This run uses the IHP SG13G2 PDK with a modified .lib file. The gates' delay, capacitance and power values were changed, so the results differ from those of the original IHP SG13G2. The other PDK files (.lef, .gds, wire RC) are unchanged.

--- src/rtl/serial_tx_pkg.sv ---
// Shared types and helpers for the serial bit-stream transmitter.
package serial_tx_pkg;

    typedef enum logic {
        IDLE  = 1'b0,
        SHIFT = 1'b1
    } tx_state_t;

    localparam int MAX_WIDTH = 64;

    // Requested lengths beyond the word width send the whole word.
    function automatic int clamp_len(input int len, input int width);
        return (len > width) ? width : len;
    endfunction

endpackage

--- src/rtl/serial_bit_tx.sv ---
// Serial bit-stream transmitter: parallel word in over valid/ready, one bit per
// clock out on x1, MSB-of-window first, zero-gap between back-to-back words.
//
// state | meaning
// ------+-----------------------------------------------------------
// IDLE  | no word in flight, x1 held low, always ready
// SHIFT | presenting one bit per cycle, ready only during the last bit
module serial_bit_tx
    import serial_tx_pkg::*;
#(
    parameter int WIDTH = MAX_WIDTH,
    parameter int CNT_W = $clog2(WIDTH + 1)
) (
    input  logic             clk,
    input  logic             reset,
    input  logic             in_valid,
    output logic             in_ready,
    input  logic [WIDTH-1:0] in_data,
    input  logic [CNT_W-1:0] in_len,
    output logic             x1,
    output logic             x1_valid,
    output logic             last,
    output logic             busy
);

    tx_state_t        state, state_n;
    logic [CNT_W-1:0] cnt, cnt_n;
    logic [WIDTH-1:0] shreg, shreg_n;
    logic [CNT_W-1:0] len_eff;
    logic [CNT_W-1:0] pad;
    logic             accept;
    logic             load;

    assign len_eff  = CNT_W'(clamp_len(int'(in_len), WIDTH));
    assign pad      = CNT_W'(WIDTH) - len_eff;
    assign in_ready = !reset && ((state == IDLE) || (cnt == CNT_W'(1)));
    assign accept   = in_valid && in_ready;
    assign load     = accept && (len_eff != '0);

    // The window is left-aligned so the serial bit is always the top bit; the
    // zeros shifted in behind it keep x1 low once the word has drained.
    assign x1       = shreg[WIDTH-1];
    assign x1_valid = (state == SHIFT);
    assign busy     = (state == SHIFT);
    assign last     = (state == SHIFT) && (cnt == CNT_W'(1));

    always_ff @(posedge clk) begin
        if (reset) begin
            state <= IDLE;
            cnt   <= '0;
            shreg <= '0;
        end else begin
            state <= state_n;
            cnt   <= cnt_n;
            shreg <= shreg_n;
        end
    end

    always_comb begin
        state_n = state;
        cnt_n   = cnt;
        shreg_n = shreg;
        case (state)
            IDLE: begin
                if (load) begin
                    shreg_n = in_data << pad;
                    cnt_n   = len_eff;
                    state_n = SHIFT;
                end
            end
            SHIFT: begin
                shreg_n = shreg << 1;
                cnt_n   = cnt - CNT_W'(1);
                if (cnt == CNT_W'(1)) begin
                    if (load) begin
                        shreg_n = in_data << pad;
                        cnt_n   = len_eff;
                    end else begin
                        state_n = IDLE;
                    end
                end
            end
            default: begin
                state_n = IDLE;
                cnt_n   = '0;
                shreg_n = '0;
            end
        endcase
    end

endmodule

--- config.mk ---
export PLATFORM = ihp-sg13g2
export DESIGN_NAME = serial_bit_tx
export DESIGN_NICKNAME = d
export VERILOG_FILES = /design/src/rtl/serial_tx_pkg.sv /design/src/rtl/serial_bit_tx.sv
export SDC_FILE = /design/constraint.sdc
export NUM_CORES = 1
export LEC_CHECK = 0
export BUFFER_PORTS_ARGS = -buffer_cell sg13g2_buf_2
export CAP_MARGIN = 20
export CORE_UTILIZATION = 46
export CTS_CLUSTER_SIZE = 4
export DETAILED_ROUTE_END_ITERATION = 10
export LIB_FILES = /design/modified/sg13g2_stdcell_typ_1p20V_25C.lib
export MAX_ROUTING_LAYER = Metal4
export PLACE_DENSITY = 0.68
export SYNTH_ARGS = -nofsm -noshare
export SYNTH_HDL_FRONTEND = slang
export SYNTH_SLANG_ARGS = --single-unit
--- constraint.sdc ---
create_clock -name clk -period 1.2 [get_ports clk]
set_input_delay 0.18 -clock clk [delete_from_list [all_inputs] [get_ports clk]]
set_output_delay 0.18 -clock clk [all_outputs]
set_load 0.005 [all_outputs]
--- ihp-sg13g2_excerpts/config.mk ---
# Some lines of ihp-sg13g2/config.mk
# A value set with ?= is a default, which the design's own settings replace.
export DONT_USE_CELLS += \
sg13g2_lgcp_1 \
sg13g2_sighold \
sg13g2_slgcp_1 \
sg13g2_dfrbp_2
export MIN_ROUTING_LAYER    ?= Metal2
export MAX_ROUTING_LAYER    ?= Metal5
--- ihp-sg13g2_excerpts/tech.lef ---
# Some lines of ihp-sg13g2/lef/sg13g2_tech.lef
LAYER Metal1
  TYPE ROUTING ;
  DIRECTION HORIZONTAL ;
  PITCH 0.42 ;
  WIDTH 0.16 ;
END Metal1
LAYER Metal2
  TYPE ROUTING ;
  DIRECTION VERTICAL ;
  PITCH 0.48 ;
  WIDTH 0.20 ;
END Metal2
LAYER Metal3
  TYPE ROUTING ;
  DIRECTION HORIZONTAL ;
  PITCH 0.42 ;
  WIDTH 0.20 ;
END Metal3
LAYER Metal4
  TYPE ROUTING ;
  DIRECTION VERTICAL ;
  PITCH 0.48 ;
  WIDTH 0.20 ;
END Metal4
LAYER Metal5
  TYPE ROUTING ;
  DIRECTION HORIZONTAL ;
  PITCH 0.42 ;
  WIDTH 0.20 ;
END Metal5
# Some lines of ihp-sg13g2/lef/sg13g2_stdcell.lef
SITE CoreSite
  CLASS CORE ;
  SIZE 0.48 BY 3.78 ;
END CoreSite
--- ihp-sg13g2_excerpts/setRC.tcl ---
# Some lines of ihp-sg13g2/setRC.tcl
# kohm/um and pF/um, for estimates until the routed wires are extracted.
set_layer_rc -layer Metal2 -resistance 2.53519E-03 -capacitance 1.69121E-04
set_layer_rc -layer Metal3 -resistance 1.54329E-03 -capacitance 1.82832E-04
set_layer_rc -layer Metal4 -resistance 6.31424E-04 -capacitance 1.66454E-04
set_layer_rc -layer Metal5 -resistance 6.84051E-04 -capacitance 8.57431E-05
set_wire_rc -signal -resistance 2.07259E-03 -capacitance 1.73072E-04
set_wire_rc -clock -resistance 2.48603E-03 -capacitance 1.44812E-04
--- ihp-sg13g2_excerpts/modified/cells.lib ---
/* Modified .lib (not the original IHP SG13G2 values) */
/* Excerpt of the modified library that the flow read. Cells: for some kinds of gate, the type with
   the most total area after synthesis of the first run. It also covers part of the worst setup path
   after synthesis of the first run. Some of that path's arcs have their delay table, with only the
   index points near the path's slews and loads. Of an arc's conditions, only those that set its
   delay on the path are kept. Further tables are examples, with their first few index points only.
   Other cells, attributes and tables are omitted. */
/* /design/modified/sg13g2_stdcell_typ_1p20V_25C.lib (modified) */
library (sg13g2_stdcell_typ_1p20V_25C) {
  delay_model : table_lookup;
  capacitive_load_unit (1,pf);
  leakage_power_unit : "1pW";
  time_unit : "1ns";
  voltage_unit : "1V";
  input_threshold_pct_fall : 50;
  input_threshold_pct_rise : 50;
  nom_voltage : 1.2;
  output_threshold_pct_fall : 50;
  output_threshold_pct_rise : 50;
  slew_lower_threshold_pct_fall : 20;
  slew_lower_threshold_pct_rise : 20;
  slew_upper_threshold_pct_fall : 80;
  slew_upper_threshold_pct_rise : 80;
  power_lut_template (POWER_7x7ds1) {
    variable_1 : input_transition_time;
    variable_2 : total_output_net_capacitance;
  }
  lu_table_template (TIMING_DELAY_7x7ds1) {
    variable_1 : input_net_transition;
    variable_2 : total_output_net_capacitance;
  }
  power_lut_template (passive_POWER_7x1ds1) {
    variable_1 : input_transition_time;
  }
  cell (sg13g2_a221oi_1) {
    area : 14.5152;
    cell_leakage_power : 69.4566;
    pin (Y) {
      direction : "output";
      function : "!((A1*A2)+(B1*B2)+C1)";
      internal_power () {
        related_pin : "C1";
        rise_power (POWER_7x7ds1) {
          index_1 ("0.0186, 0.0966, 0.174");
          index_2 ("0.001, 0.0234, 0.039");
          values ( \
            "0.00717079, 0.00777202, 0.00777402", \
            "0.0068951, 0.00731218, 0.00737873", \
            "0.00715408, 0.00732171, 0.00726423" \
          );
        }
      }
    }
    pin (A1) {
      direction : "input";
      capacitance : 0.00216558;
      rise_capacitance : 0.00214711;
      fall_capacitance : 0.00218405;
    }
    pin (A2) {
      direction : "input";
      capacitance : 0.0021918;
      rise_capacitance : 0.00222705;
      fall_capacitance : 0.00215656;
    }
    pin (B1) {
      direction : "input";
      capacitance : 0.00213491;
      rise_capacitance : 0.00212883;
      fall_capacitance : 0.00214098;
    }
    pin (B2) {
      direction : "input";
      capacitance : 0.00220503;
      rise_capacitance : 0.00225223;
      fall_capacitance : 0.00215784;
    }
    pin (C1) {
      direction : "input";
      capacitance : 0.00208481;
      rise_capacitance : 0.00214136;
      fall_capacitance : 0.00202825;
    }
  }
  cell (sg13g2_a22oi_1) {
    area : 10.8486;
    pin (Y) {
      direction : "output";
      function : "!((A1*A2)+(B1*B2))";
      timing () {
        related_pin : "A2";
        timing_sense : negative_unate;
        timing_type : combinational;
        when : "(A1 * B1)";
        cell_rise (TIMING_DELAY_7x7ds1) {
          index_1 ("0.0186, 0.0966");
          index_2 ("0.001, 0.0234");
          values ( \
            "0.0386766, 0.121067", \
            "0.0576054, 0.142349" \
          );
        }
      }
    }
    pin (A1) {
      direction : "input";
      capacitance : 0.00226564;
      rise_capacitance : 0.00224882;
      fall_capacitance : 0.00228245;
    }
    pin (A2) {
      direction : "input";
      capacitance : 0.00225985;
      rise_capacitance : 0.00229735;
      fall_capacitance : 0.00222236;
    }
    pin (B1) {
      direction : "input";
      capacitance : 0.00221765;
      rise_capacitance : 0.00231779;
      fall_capacitance : 0.00211751;
    }
    pin (B2) {
      direction : "input";
      capacitance : 0.00220123;
      rise_capacitance : 0.00224752;
      fall_capacitance : 0.00215496;
    }
  }
  cell (sg13g2_and2_1) {
    area : 9.072;
    cell_leakage_power : 111.464;
    pin (X) {
      direction : "output";
      function : "(A*B)";
    }
    pin (A) {
      direction : "input";
      capacitance : 0.00221203;
      rise_capacitance : 0.0022136;
      fall_capacitance : 0.00221044;
    }
    pin (B) {
      direction : "input";
      capacitance : 0.00220642;
      rise_capacitance : 0.00225286;
      fall_capacitance : 0.00215998;
    }
  }
  cell (sg13g2_and3_1) {
    area : 12.7008;
    pin (X) {
      direction : "output";
      function : "(A*B*C)";
      timing () {
        related_pin : "C";
        timing_sense : positive_unate;
        timing_type : combinational;
        cell_rise (TIMING_DELAY_7x7ds1) {
          index_1 ("0.0186, 0.0966");
          index_2 ("0.001, 0.0234");
          values ( \
            "0.0731059, 0.12661", \
            "0.09372, 0.147688" \
          );
        }
      }
    }
    pin (A) {
      direction : "input";
      capacitance : 0.00220608;
      rise_capacitance : 0.00219988;
      fall_capacitance : 0.00221226;
    }
    pin (B) {
      direction : "input";
      capacitance : 0.00218754;
      rise_capacitance : 0.00222418;
      fall_capacitance : 0.00215089;
    }
    pin (C) {
      direction : "input";
      capacitance : 0.00219456;
      rise_capacitance : 0.00224165;
      fall_capacitance : 0.00214746;
    }
  }
  cell (sg13g2_buf_16) {
    area : 45.36;
    pin (X) {
      direction : "output";
      function : "A";
      timing () {
        related_pin : "A";
        timing_sense : positive_unate;
        timing_type : combinational;
        cell_rise (TIMING_DELAY_7x7ds1) {
          index_1 ("0.0186, 0.0966");
          index_2 ("0.001, 0.3744, 0.624");
          values ( \
            "0.0554099, 0.128643, 0.172263", \
            "0.0926739, 0.167088, 0.210617" \
          );
        }
      }
    }
    pin (A) {
      direction : "input";
      capacitance : 0.0153449;
      rise_capacitance : 0.0156022;
      fall_capacitance : 0.0150876;
    }
  }
  cell (sg13g2_buf_8) {
    area : 23.5872;
    cell_leakage_power : 533.371;
    pin (X) {
      direction : "output";
      function : "A";
    }
    pin (A) {
      direction : "input";
      capacitance : 0.0077092;
      rise_capacitance : 0.00783797;
      fall_capacitance : 0.00758045;
    }
  }
  cell (sg13g2_dfrbpq_1) {
    area : 48.9888;
    cell_leakage_power : 316.52;
    pin (Q) {
      direction : "output";
      function : "IQ";
      timing () {
        related_pin : "CLK";
        timing_sense : non_unate;
        timing_type : rising_edge;
        cell_rise (TIMING_DELAY_7x7ds1) {
          index_1 ("0.0186, 0.0966");
          index_2 ("0.001, 0.0234, 0.039");
          values ( \
            "0.140681, 0.1994, 0.238385", \
            "0.174495, 0.233732, 0.272821" \
          );
        }
      }
    }
    pin (CLK) {
      direction : "input";
      capacitance : 0.00221574;
      rise_capacitance : 0.00237548;
      fall_capacitance : 0.00202938;
      internal_power () {
        rise_power (passive_POWER_7x1ds1) {
          index_1 ("0.0186, 0.0966");
          values ( \
            "0.0115991, 0.0111935" \
          );
        }
      }
    }
    pin (D) {
      direction : "input";
      capacitance : 0.0011357;
      rise_capacitance : 0.00112762;
      fall_capacitance : 0.00114378;
    }
    pin (RESET_B) {
      direction : "input";
      capacitance : 0.00406933;
      rise_capacitance : 0.00407727;
      fall_capacitance : 0.0040627;
    }
    ff (IQ,IQN) {
      clear : "RESET_B'";
      clocked_on : "CLK";
      next_state : "D";
    }
  }
  cell (sg13g2_inv_1) {
    area : 5.4432;
    cell_leakage_power : 41.5821;
    pin (Y) {
      direction : "output";
      function : "!(A)";
      timing () {
        related_pin : "A";
        timing_sense : negative_unate;
        timing_type : combinational;
        cell_rise (TIMING_DELAY_7x7ds1) {
          index_1 ("0.0186, 0.0966, 0.174");
          index_2 ("0.001, 0.0234, 0.039");
          values ( \
            "0.0115162, 0.0475423, 0.0717567", \
            "0.0223067, 0.0713322, 0.0965115", \
            "0.0276972, 0.0901768, 0.118293" \
          );
        }
      }
    }
    pin (A) {
      direction : "input";
      capacitance : 0.00229396;
      rise_capacitance : 0.00233536;
      fall_capacitance : 0.00225257;
    }
  }
  cell (sg13g2_mux4_1) {
    area : 38.1024;
    cell_leakage_power : 260.386;
    pin (X) {
      direction : "output";
      function : "(A0*(!S0*!S1))+(A1*(S0*!S1))+(A2*(!S0*S1))+(A3*(S0*S1))";
      timing () {
        related_pin : "A1";
        timing_sense : positive_unate;
        timing_type : combinational;
        cell_fall (TIMING_DELAY_7x7ds1) {
          index_1 ("0.0186, 0.0966");
          index_2 ("0.001, 0.0234, 0.039");
          values ( \
            "0.101924, 0.152033, 0.176714", \
            "0.121172, 0.171323, 0.196272" \
          );
        }
      }
      internal_power () {
        related_pin : "S1";
        rise_power (POWER_7x7ds1) {
          index_1 ("0.0186, 0.0966");
          index_2 ("0.001, 0.0234");
          values ( \
            "0.00818012, 0.00850924", \
            "0.00850286, 0.0089015" \
          );
        }
      }
    }
    pin (A0) {
      direction : "input";
      capacitance : 0.00180856;
      rise_capacitance : 0.00183682;
      fall_capacitance : 0.0017803;
    }
    pin (A1) {
      direction : "input";
      capacitance : 0.00179383;
      rise_capacitance : 0.00182036;
      fall_capacitance : 0.00176731;
    }
    pin (A2) {
      direction : "input";
      capacitance : 0.00180768;
      rise_capacitance : 0.00183482;
      fall_capacitance : 0.00178055;
    }
    pin (A3) {
      direction : "input";
      capacitance : 0.00184783;
      rise_capacitance : 0.0018742;
      fall_capacitance : 0.00182144;
    }
    pin (S0) {
      direction : "input";
      capacitance : 0.00536171;
      rise_capacitance : 0.00638993;
      fall_capacitance : 0.00433348;
    }
    pin (S1) {
      direction : "input";
      capacitance : 0.00326173;
      rise_capacitance : 0.00329765;
      fall_capacitance : 0.00322582;
    }
  }
  cell (sg13g2_nand2_1) {
    area : 7.2576;
    cell_leakage_power : 52.8096;
    pin (Y) {
      direction : "output";
      function : "!(A*B)";
    }
    pin (A) {
      direction : "input";
      capacitance : 0.00227988;
      rise_capacitance : 0.00231284;
      fall_capacitance : 0.00224693;
    }
    pin (B) {
      direction : "input";
      capacitance : 0.00235271;
      rise_capacitance : 0.00244586;
      fall_capacitance : 0.00225956;
    }
  }
  cell (sg13g2_nand4_1) {
    area : 10.8864;
    pin (Y) {
      direction : "output";
      function : "!(A*B*C*D)";
      timing () {
        related_pin : "C";
        timing_sense : negative_unate;
        timing_type : combinational;
        cell_fall (TIMING_DELAY_7x7ds1) {
          index_1 ("0.0186, 0.0966");
          index_2 ("0.001, 0.0234");
          values ( \
            "0.0815654, 0.264827", \
            "0.107985, 0.295715" \
          );
        }
      }
    }
    pin (A) {
      direction : "input";
      capacitance : 0.00226811;
      rise_capacitance : 0.00229295;
      fall_capacitance : 0.00224327;
    }
    pin (B) {
      direction : "input";
      capacitance : 0.00237817;
      rise_capacitance : 0.00245451;
      fall_capacitance : 0.00230182;
    }
    pin (C) {
      direction : "input";
      capacitance : 0.00239297;
      rise_capacitance : 0.00247935;
      fall_capacitance : 0.00230658;
    }
    pin (D) {
      direction : "input";
      capacitance : 0.00236948;
      rise_capacitance : 0.0024658;
      fall_capacitance : 0.00227316;
    }
  }
  cell (sg13g2_nor2_1) {
    area : 7.2576;
    cell_leakage_power : 59.7049;
    pin (Y) {
      direction : "output";
      function : "!(A+B)";
    }
    pin (A) {
      direction : "input";
      capacitance : 0.00206766;
      rise_capacitance : 0.00204828;
      fall_capacitance : 0.00208704;
    }
    pin (B) {
      direction : "input";
      capacitance : 0.00198496;
      rise_capacitance : 0.00203508;
      fall_capacitance : 0.00193483;
    }
  }
  cell (sg13g2_nor2b_1) {
    area : 9.072;
    pin (Y) {
      direction : "output";
      function : "!(A+!B_N)";
      timing () {
        related_pin : "B_N";
        timing_sense : positive_unate;
        timing_type : combinational;
        cell_fall (TIMING_DELAY_7x7ds1) {
          index_1 ("0.0186, 0.0966");
          index_2 ("0.001, 0.0234");
          values ( \
            "0.0400715, 0.0767849", \
            "0.0627802, 0.100297" \
          );
        }
      }
    }
    pin (A) {
      direction : "input";
      capacitance : 0.00198797;
      rise_capacitance : 0.00203822;
      fall_capacitance : 0.00193771;
    }
    pin (B_N) {
      direction : "input";
      capacitance : 0.00154083;
      rise_capacitance : 0.00156137;
      fall_capacitance : 0.0015203;
    }
  }
  cell (sg13g2_o21ai_1) {
    area : 9.072;
    cell_leakage_power : 63.32;
    pin (Y) {
      direction : "output";
      function : "!((A1+A2)*B1)";
      timing () {
        related_pin : "A1";
        timing_sense : negative_unate;
        timing_type : combinational;
        cell_rise (TIMING_DELAY_7x7ds1) {
          index_1 ("0.0186, 0.0966");
          index_2 ("0.001, 0.0234");
          values ( \
            "0.0380997, 0.127467", \
            "0.0543485, 0.145938" \
          );
        }
      }
    }
    pin (A1) {
      direction : "input";
      capacitance : 0.00252866;
      rise_capacitance : 0.00259813;
      fall_capacitance : 0.00245919;
    }
    pin (A2) {
      direction : "input";
      capacitance : 0.00250545;
      rise_capacitance : 0.00264566;
      fall_capacitance : 0.00236525;
    }
    pin (B1) {
      direction : "input";
      capacitance : 0.00240722;
      rise_capacitance : 0.00247472;
      fall_capacitance : 0.00233973;
    }
  }
  cell (sg13g2_or2_1) {
    area : 9.072;
    cell_leakage_power : 64.3412;
    pin (X) {
      direction : "output";
      function : "(A+B)";
      timing () {
        related_pin : "A";
        timing_sense : positive_unate;
        timing_type : combinational;
        cell_rise (TIMING_DELAY_7x7ds1) {
          index_1 ("0.0186, 0.0966");
          index_2 ("0.001, 0.0234");
          values ( \
            "0.0394567, 0.0856387", \
            "0.0654713, 0.11202" \
          );
        }
      }
    }
    pin (A) {
      direction : "input";
      capacitance : 0.00195031;
      rise_capacitance : 0.00194285;
      fall_capacitance : 0.00195777;
    }
    pin (B) {
      direction : "input";
      capacitance : 0.00181472;
      rise_capacitance : 0.00185568;
      fall_capacitance : 0.00177376;
    }
  }
  cell (sg13g2_tiehi) {
    area : 7.2576;
    cell_leakage_power : 24.3878;
    pin (L_HI) {
      direction : "output";
      function : "1";
    }
  }
  cell (sg13g2_xnor2_1) {
    area : 14.5152;
    cell_leakage_power : 85.6975;
    pin (Y) {
      direction : "output";
      function : "!(A^B)";
      timing () {
        related_pin : "A";
        timing_sense : non_unate;
        timing_type : combinational;
        cell_rise (TIMING_DELAY_7x7ds1) {
          index_1 ("0.0186, 0.0966");
          index_2 ("0.001, 0.0234, 0.039");
          values ( \
            "0.0522203, 0.178958, 0.265293", \
            "0.0786603, 0.20984, 0.296524" \
          );
        }
      }
    }
    pin (A) {
      direction : "input";
      capacitance : 0.00387904;
      rise_capacitance : 0.00390194;
      fall_capacitance : 0.00385613;
    }
    pin (B) {
      direction : "input";
      capacitance : 0.00351093;
      rise_capacitance : 0.00352563;
      fall_capacitance : 0.00349624;
    }
  }
}
The following results are with the modified .lib, not the original.
# Word level (Yosys, flattened, before mapping)
# Cells that the tools add are included.
[op_classes]
add_sub_neg = 2
order_cmp = 1
n_eq_ne = 2
shifts = 1
muxes = 12
bitwise_logic = 1
reduce_logical = 7
[ops]
columns = ["cell", "count"]
rows = [
  ["64-bit 2-to-1 mux", 3],
  ["64-bit case mux with 2 select lines", 1],
  ["64-bit by 7-bit left shift with 64-bit output", 1],
  ["7-bit 2-to-1 mux", 4],
  ["7-bit case mux with 2 select lines", 1],
  ["7-bit by 1-bit == test with 1-bit output (second input constant)", 1],
  ["7-bit > comparator (second input constant)", 1],
  ["7-bit nonzero test", 1],
  ["7-bit by 1-bit subtractor with 7-bit output (second input constant)", 1],
  ["7-bit subtractor (first input constant)", 1],
  ["1-bit logical AND", 4],
  ["1-bit 2-to-1 mux", 2],
  ["2-bit != test (second input constant)", 1],
  ["1-bit case mux with 2 select lines", 1],
  ["1-bit zero test", 1],
  ["1-bit logical OR", 1],
  ["1-bit inverter", 1],
]
[totals]
regBits = 72
input_bits = 74
output_inout_bits = 5

# Longest topological paths before layout
# Gate-level depths: netlist of the first run.
[logic_depth]
word_depth = 8
ltp_mapped = 13
ltp_nobuf = 8

# Least setup slack after synthesis of the first run
# Ideal clock, no wire load.
[synth_path]
path_kind = "in2reg"
startpoint = "input port in_len[0]"
endpoint = "register shreg[57]"
arrival_time_ps = 1120
t_required_ps = 1096
path_slack_ps = -24
stages = 12
n_path_buf = 4
cell_sequence = "buf_16 o21ai_1 buf_8 and3_1 buf_8 buf_16 mux2_1 mux4_1 mux2_2 a22oi_1 nand4_1 nor2b_1"
[synth_between]
elab_chain_len = 7
[synth_rtl]
columns = ["element", "line", "text"]
rows = [
  ["start, declared", "serial_bit_tx.sv:19", "input logic [CNT_W-1:0] in_len,"],
  ["7-bit > comparator", "serial_tx_pkg.sv:13", "return (len > width) ? width : len;"],
  ["7-bit 2-to-1 mux (*)", "serial_tx_pkg.sv:13", ""],
  ["7-bit subtractor / 7-bit nonzero test (equally long branches)", "serial_bit_tx.sv:35, serial_bit_tx.sv:38", ""],
  ["64-bit by 7-bit left shift with 64-bit output / 1-bit logical AND (equally long branches)", "serial_bit_tx.sv:66, serial_bit_tx.sv:76, serial_bit_tx.sv:38", ""],
  ["64-bit 2-to-1 mux", "serial_bit_tx.sv:75", "if (load) begin"],
  ["64-bit 2-to-1 mux", "serial_bit_tx.sv:74", "if (cnt == CNT_W'(1)) begin"],
  ["64-bit case mux with 2 select lines", "serial_bit_tx.sv:63", "case (state)"],
  ["end signal, assigned", "serial_bit_tx.sv:55", "shreg <= shreg_n;"],
  ["end, declared", "serial_bit_tx.sv:28", "logic [WIDTH-1:0] shreg, shreg_n;"],
]
# Mark *: on every way between the ends. The rest lies on a longest branch, timed or not. The select of a mux whose other input is x is not followed.
# A chain may end at the register's enable or synchronous reset.

# Worst setup path after layout of the first run
[layout_path]
startpoint = "input port in_len[0]"
endpoint = "register shreg[44]"
# Same word-level chain as after synthesis.

# Cells and area after synthesis of the first run, for the excerpt's cell types
[synth_cells_by_type]
columns = ["lib_cell", "count", "area_um2"]
rows = [
  ["dfrbpq_1", 72, 3527.2],
  ["mux4_1", 48, 1828.9],
  ["a221oi_1", 62, 899.9],
  ["o21ai_1", 88, 798.3],
  ["a22oi_1", 60, 650.9],
  ["nand2_1", 82, 595.1],
  ["buf_8", 20, 471.7],
  ["nor2_1", 58, 420.9],
  ["and2_1", 26, 235.9],
  ["inv_1", 40, 217.7],
  ["nand4_1", 18, 196.0],
  ["buf_16", 4, 181.4],
  ["nor2b_1", 17, 154.2],
  ["or2_1", 10, 90.7],
  ["and3_1", 5, 63.5],
  ["xnor2_1", 4, 58.1],
  ["tiehi", 1, 7.3],
  ["types not in the excerpt (21)", 461, 5345.2],
  ["all cells", 1076, 15743.1],
]

# Cell delays on the worst setup path before layout of the first run
# Ideal clock, no wire load.
[synth_launch]
path_kind = "in2reg"
input_arrival_ns = 0.1800
[synth_arcs]
columns = ["lib_cell", "pins", "edge_in_out", "input_transition_ns", "load_pF", "arc_delay_ns", "t_out_ns"]
rows = [
  ["buf_16", "A->X", "fall->fall", 0.0000, 0.0240, 0.0578, 0.2378],
  ["o21ai_1", "A1->Y", "fall->rise", 0.0197, 0.0078, 0.0656, 0.3034],
  ["buf_8", "A->X", "rise->rise", 0.0646, 0.0226, 0.0858, 0.3892],
  ["and3_1", "C->X", "rise->rise", 0.0266, 0.0078, 0.0916, 0.4808],
  ["buf_8", "A->X", "rise->rise", 0.0358, 0.0584, 0.0859, 0.5667],
  ["buf_16", "A->X", "rise->rise", 0.0424, 0.0362, 0.0737, 0.6404],
  ["mux2_1", "S->X", "rise->fall", 0.0238, 0.0036, 0.0936, 0.7340],
  ["mux4_1", "A1->X", "fall->fall", 0.0230, 0.0037, 0.1090, 0.8430],
  ["mux2_2", "A1->X", "fall->fall", 0.0270, 0.0086, 0.0852, 0.9282],
  ["a22oi_1", "A2->Y", "fall->rise", 0.0283, 0.0025, 0.0465, 0.9747],
  ["nand4_1", "C->Y", "rise->fall", 0.0401, 0.0015, 0.0932, 1.0678],
  ["nor2b_1", "B_N->Y", "fall->fall", 0.0600, 0.0011, 0.0524, 1.1202],
]
[synth_capture]
arrival_time_ns = 1.1202
t_required_ns = 1.0962
path_slack_ns = -0.0240

The following results are with the modified .lib, not the original.
==> results.yml, run 1 <==
clock_network:
  htreeDepth: 4
  postCtsHoldBufs: 0
  cts_tree: "built"
  worstSkewPairLatency_ps: 290
  cts_made_buffers: 17
  clkTransAtPathRegs_ps: 30
  cts_buffer_depth: 2
  cts_root_buf: "buf_8"
  clock_sinks: 72
setup_path:
  critPathArrivalTime_ps: 1380
  cp-endpoint: "shreg[44]"
  reg2reg_slack_ps: 40
  cp-end-kind: "flop"
  r2r-start: "cnt[5]"
  critPathLaunchType: "input pin"
  worstPathMaxFanout: 8
  r2r_end: "shreg[57]"
  cp.required_ps: 1380
  worstSetupPathType: "in -> reg"
  ff2ff_path_depth: 11
  crit_start: "in_len[0]"
logic_synthesis:
  avgSynthCellArea_sq_um: 14.6
  syn_inst: 1076
  synth-simple-area-share_pct: 20.2
  synth-xor-area-share_pct: 0.461
  synth_compound_gate_area_share_pct: 21.6
  synthMuxAreaShare_pct: 23.2
  yosys.area.top_type: "dfrbpq_1"
  netlist.area_leader.share_pct: 22.4
  synthesis.area_sq_mm: 0.0157
  ys_seq_area_share_pct: 22.4
  yosysWarnings: 1
  ys_seq_elements: 72
  synthTopCellsByArea: "dfrbpq_1, mux4_1, mux2_1"
  ys_types: 38
  synth-main-ff-cell: "dfrbpq_1"
  synth_common_cells: "mux2_1, a21oi_1, o21ai_1, nand2_1, dfrbpq_1"
  synth_comb_area_leader: "multiplexers"
  synth.most_common_cell: "mux2_1"
detailed_routing:
  routedWlPerCell_um: 31.0
  avgViaCountPerCell: 6.84
  drtPass1Iterations: 5
  drtIter0Drc: 796
  wirelength_um: 45000
  drtAntennaViolNets: 0
  vias: 9930
  remaining_drc_errors: 0
sta:
  drv_fanout: 1
  max_freq_mhz: 835
  worst_hold_slack_ps: 105
  setup_ws_ps: 2.61
  worstMarginPinSlew_ps: 276
  rsz0062_at_grt: "yes"
  fin_skew_ps: 17.9
  drv_slew: 0
  fin_crit_sh_pct: 99.8
  fin_crit_ps: 1200
  setup_violations: 0
  relSlewSlack_pct: 89.0
  finalHoldViolations: 0
floorplan:
  rows: 48
  fp.dieArea_sq_mm: 0.0484
  die_width_um: 220
  fp.coreArea_sq_mm: 0.0334
  n_tap_cell: 0
  num_io_pins: 79
  start_util_pct: 47.1
  chipHeight_um: 220
grt:
  grt_pass1_wl_um: 68500
  antenna_found_initial: 0
  first_global_vias: 9973
  grt_usage_pct: 17.0
  grt_max_degree: 17
  grt-ovfl-total: 0
final_layout:
  final-seq-area_sq_mm: 0.00353
  nNetsFinal: 1520
  n_fill_cell: 1887
  utilization_pct: 58.3
  final_layout_size_suffix_gt1_share_pct: 17.1
  final_area_sq_mm: 0.0195
  syn_to_final_growth_pct: 23.9
  multi_input_area_sq_mm: 0.0103
  diodes: 0
pwr:
  power_density_mw_per_mm2: 544
  ir_drop_v: 0.0145
  p_leak_nw: 481
worst_hold_path:
  hp-class: "in -> reg"
job:
  max-cap-violations: 0
placement:
  place_area_sq_mm: 0.0185
  place_ws_ps: -263
  hpwl_um: 37100
  gp_congestion: 0.730
  numPortBuffers: 78
outcome:
  violations: "fanout limit"
  status: "complete, but fails checks"
[report_power, final]
part | total (mW) | switching [mW] | internal [mW]
combinational | 3.29 | 1.44 | 1.85
sequential | 3.84 | 0.0737 | 3.77
clock | 3.47 | 0.784 | 2.69
total | 10.6 | 2.30 | 8.31
[cells in the final DEF, fill, tap and decap left out, drive strengths merged, types with 9 or more instances in the layout]
cell type | synthesis | final
a21o | 13 | 13
a21oi | 97 | 97
a221oi | 62 | 62
a22oi | 60 | 60
and2 | 26 | 26
and4 | 9 | 9
buf | 131 | 436
dfrbpq | 72 | 72
inv | 41 | 41
mux2 | 100 | 100
mux4 | 48 | 48
nand2 | 83 | 83
nand2b | 45 | 45
nand3 | 38 | 38
nand4 | 18 | 18
nor2 | 59 | 59
nor2b | 17 | 17
nor3 | 33 | 33
o21ai | 88 | 88
or2 | 10 | 10
tiehi | 1 | 72
[sequential cells by signal, summed over array words and instances (netlist names)]
| register | count |
|---|---|
| busy | 1 |
| cnt | 7 |
| shreg | 64 |
[per-stage QoR]
stage	power, mW	cells	setup TNS (ps)
6_report	10.6	1452	0
3_3_place_gp	6.99	1419	-11210
2_1_floorplan	5.90	1147	-2.29
3_5_place_dp	7.04	1419	-12010
4_1_cts	10.5	1444	0
5_1_grt	11.0	1452	-81.0
[area by class of cell]
class	count	area share (%)
multi-input combinational	831	53.0
timing repair buffer	411	20.9
inverter	41	1.17
sequential	72	18.1
clock buffer	25	4.21
tie	72	2.68
[how the worst min path moves through the flow]
| stage | depth (start not counted) | endpoint | from | slack (ps) |
|---|---|---|---|---|
| after CTS | 3 | cnt[4] | in_len[4] | 80 |
| after global placement | 2 | shreg[39] | shreg[39] | 220 |
| final | 3 | cnt[4] | in_len[4] | 110 |
| after detailed placement | 2 | shreg[59] | shreg[59] | 230 |
| after floorplan | 2 | shreg[20] | shreg[20] | 210 |
| after global routing | 3 | cnt[4] | in_len[4] | 90 |
[layer usage]
layer | wire [um] | track usage (%) | up-vias | share of wire [%]
Metal3 | 19800 | 19.2 | 486 | 44
Metal4 | 3550 | 1.13 | 0 | 7.9
Metal5 | 0 | - | - | 0
Metal2 | 21600 | 30.1 | 4661 | 48
Metal1 | - | - | 4783 | -
[critical path, cell delays in order]
cell and delay (ps):
buf_2 90, o21ai_1 90, buf_2 100, buf_8 80
buf_1 80, and4_1 140, nor3_1 40, or2_1 80
a221oi_1 190, buf_2 140, buf_8 70, a22oi_1 40
a221oi_1 70
[cells by family after synthesis]
kind of cell / after synthesis
other cells: 1
mux: 148
flops: 72
simple gates: 358
compound gates: 320
xor+xnor: 5
buf+inv: 172
[repair_timing]
| action | 4_1_cts | 5_1_grt |
|---|---|---|
| setup buffers | 0 | 9 |
| hold endpoints to repair | 0 | 0 |
| endpoints found under the setup margin | 18 | 21 |
| pin swaps | 0 | 8 |
| gates resized for setup | 3 | 15 |
(Power assumes the default switching activity.)
==> inputs of run 2 (changes only) <==
- BUFFER_PORTS_ARGS: -buffer_cell sg13g2_buf_2 -> default
- DONT_BUFFER_PORTS: default -> 1
- PLACE_DENSITY: 0.68 -> 0.65
The following results are with the modified .lib, not the original.
==> run 2 against run 1 <==
The run still ends with fanout limit unresolved; global-route usage fell by 0.58 points; combinational power fell by 8.2%; maximum frequency rose by 4.1%; critical path depth fell by 4; non-clock buffer count fell by 127; sequential cell count did not move; largest power group unchanged; highest routed layer unchanged.
==> results.yml, run 2 (synthesis results as in run 1) <==
outcome:
  status: "complete, but fails checks"
  violations: "fanout limit"
detailed_routing:
  metal2_length_um: 20600
  vias: 9391
  remaining_drc_errors: 0
  routedWlPerCell_um: 33.1
  drtIter0Drc: 705
  wirelength_um: 43800
  wl_metal3_um: 20200
  drtPass1Iterations: 5
  avgViaCountPerCell: 7.09
  drtAntennaViolNets: 0
  metal4_length_um: 3040
pwr:
  p_leak_nw: 496
  ir_drop_v: 0.0468
  power_density_mw_per_mm2: 560
  total_power_mw: 10.3
placement:
  place_area_sq_mm: 0.0173
  gp_congestion: 0.709
  place_ws_ps: -479
  numPortBuffers: 0
  hpwl_um: 35400
sta:
  fin_skew_ps: 13.7
  setup_violations: 0
  fin_crit_ps: 1150
  worstMarginPinSlew_ps: 303
  fin_crit_sh_pct: 95.8
  worst_hold_slack_ps: 46.4
  max_freq_mhz: 870
  drv_slew: 0
  drv_fanout: 1
  finalSetupTns_ps: 0
  relSlewSlack_pct: 87.9
  rsz0062_at_grt: "yes"
  setup_ws_ps: 49.9
  finalHoldViolations: 0
floorplan:
  fp.coreArea_sq_mm: 0.0334
  fp.dieArea_sq_mm: 0.0484
  rows: 48
  die_width_um: 220
  start_util_pct: 47.1
  num_io_pins: 79
  n_tap_cell: 0
  chipHeight_um: 220
clock_network:
  cts_root_buf: "buf_8"
  htreeDepth: 4
  cts_tree: "built"
  clkTransAtPathRegs_ps: 30
  worstSkewPairLatency_ps: 290
  cts_made_buffers: 17
  clock_sinks: 72
  cts_buffer_depth: 2
final_layout:
  syn_to_final_growth_pct: 17.2
  final_area_sq_mm: 0.0185
  final_layout_size_suffix_gt1_share_pct: 10.5
  nNetsFinal: 1393
  final-seq-area_sq_mm: 0.00353
  largest_reg_flops: 64
  final_common_cell: "buf_1"
  mostFrequentLayoutCells: "buf_1, mux2_1, a21oi_1"
  multi_input_area_sq_mm: 0.0103
  diodes: 0
  n_fill_cell: 1931
  top_register: "shreg"
setup_path:
  crit_chain: "nor2_1 > nand4_1 > a21oi_2 > buf_1 > and2_2 > and2_2 > buf_8 > a221oi_1 > a221oi_1"
  critPathSlowestCell: "dfrbpq_1"
  crit_cells: 9
  critPathLaunchType: "flop"
  cp-end-kind: "flop"
  cp.required_ps: 1360
  critPathArrivalTime_ps: 1310
  worstSetupPathType: "reg -> reg"
  worstPathMaxFanout: 8
  ff2ff_path_depth: 9
  crit_buf_inv: 2
  critical_path.top_delay_family: "simple AND/OR/NAND/NOR gates"
  cpPeakStageDelay_ps: 160
  reg2reg_slack_ps: 50
grt:
  grt-ovfl-total: 0
  grt_usage_pct: 16.4
  grt_pass1_wl_um: 66000
  antenna_found_initial: 0
  grt_max_degree: 39
  first_global_vias: 9424
worst_hold_path:
  min_path_cells: 4
  hp-class: "in -> reg"
job:
  max-cap-violations: 0
run 2: cell count changes in the layout (fill, tap and decap cells not counted), moves of 2 or more:
cell,before,now
buf_2,147,44
buf_1,207,179
dlygate4sd3_1,0,10
buf_4,25,17
nand2_1,82,79
nand2_2,1,4
a21oi_1,94,96
a21oi_2,3,1
and2_1,25,23
and2_2,1,3
buf_8,41,43
nor2_1,55,57
nor2_2,4,2
run 2: area by class of cell:
type,instances,share of cell area (%)
multi-input cells,831,56.0
clock buffers,25,4.45
repair buffers,284,16.4
flip-flops and latches,72,19.1
tie cells,72,2.83
inverters,41,1.24
run 2: worst min-delay path, delay by kind of cell:
| family | cells | cell delay (ps) |
|---|---|---|
| simple gates | 2 | 50 |
| compound gates | 2 | 80 |
run 2: final timing paths:
kind | startpoint | endpoint
worst min-delay path | in_data[0] | shreg[0]
worst max register to register | cnt[1] | shreg[59]
worst min register to register | shreg[34] | shreg[34]
worst max-delay path | cnt[1] | shreg[59]
run 2: through the flow:
step,cells,util (%)
global placement,1282,51.8
floorplan,1147,-
CTS,1319,54.9
detailed placement,1284,51.9
finish,1325,55.2
global route,1325,55.2
run 2: per-layer routing:
metal	part of all wire [%]	track usage, %
Metal2	47	28.4
Metal3	46	19.3
Metal4	6.9	0.790
Metal5	0	-
run 2: what timing repair did:
item,4_1_cts,5_1_grt
endpoints found under the setup margin,22,42
resized for setup,5,16
hold buffers,10,0
hold endpoints to repair,35,0
pin swaps,0,8
setup buffers,0,2
run 2: power breakdown:
part           switching, mW  internal, mW
registers             0.0756          3.77
clock network          0.776          2.69
logic                   1.29          1.73
total                   2.14          8.19
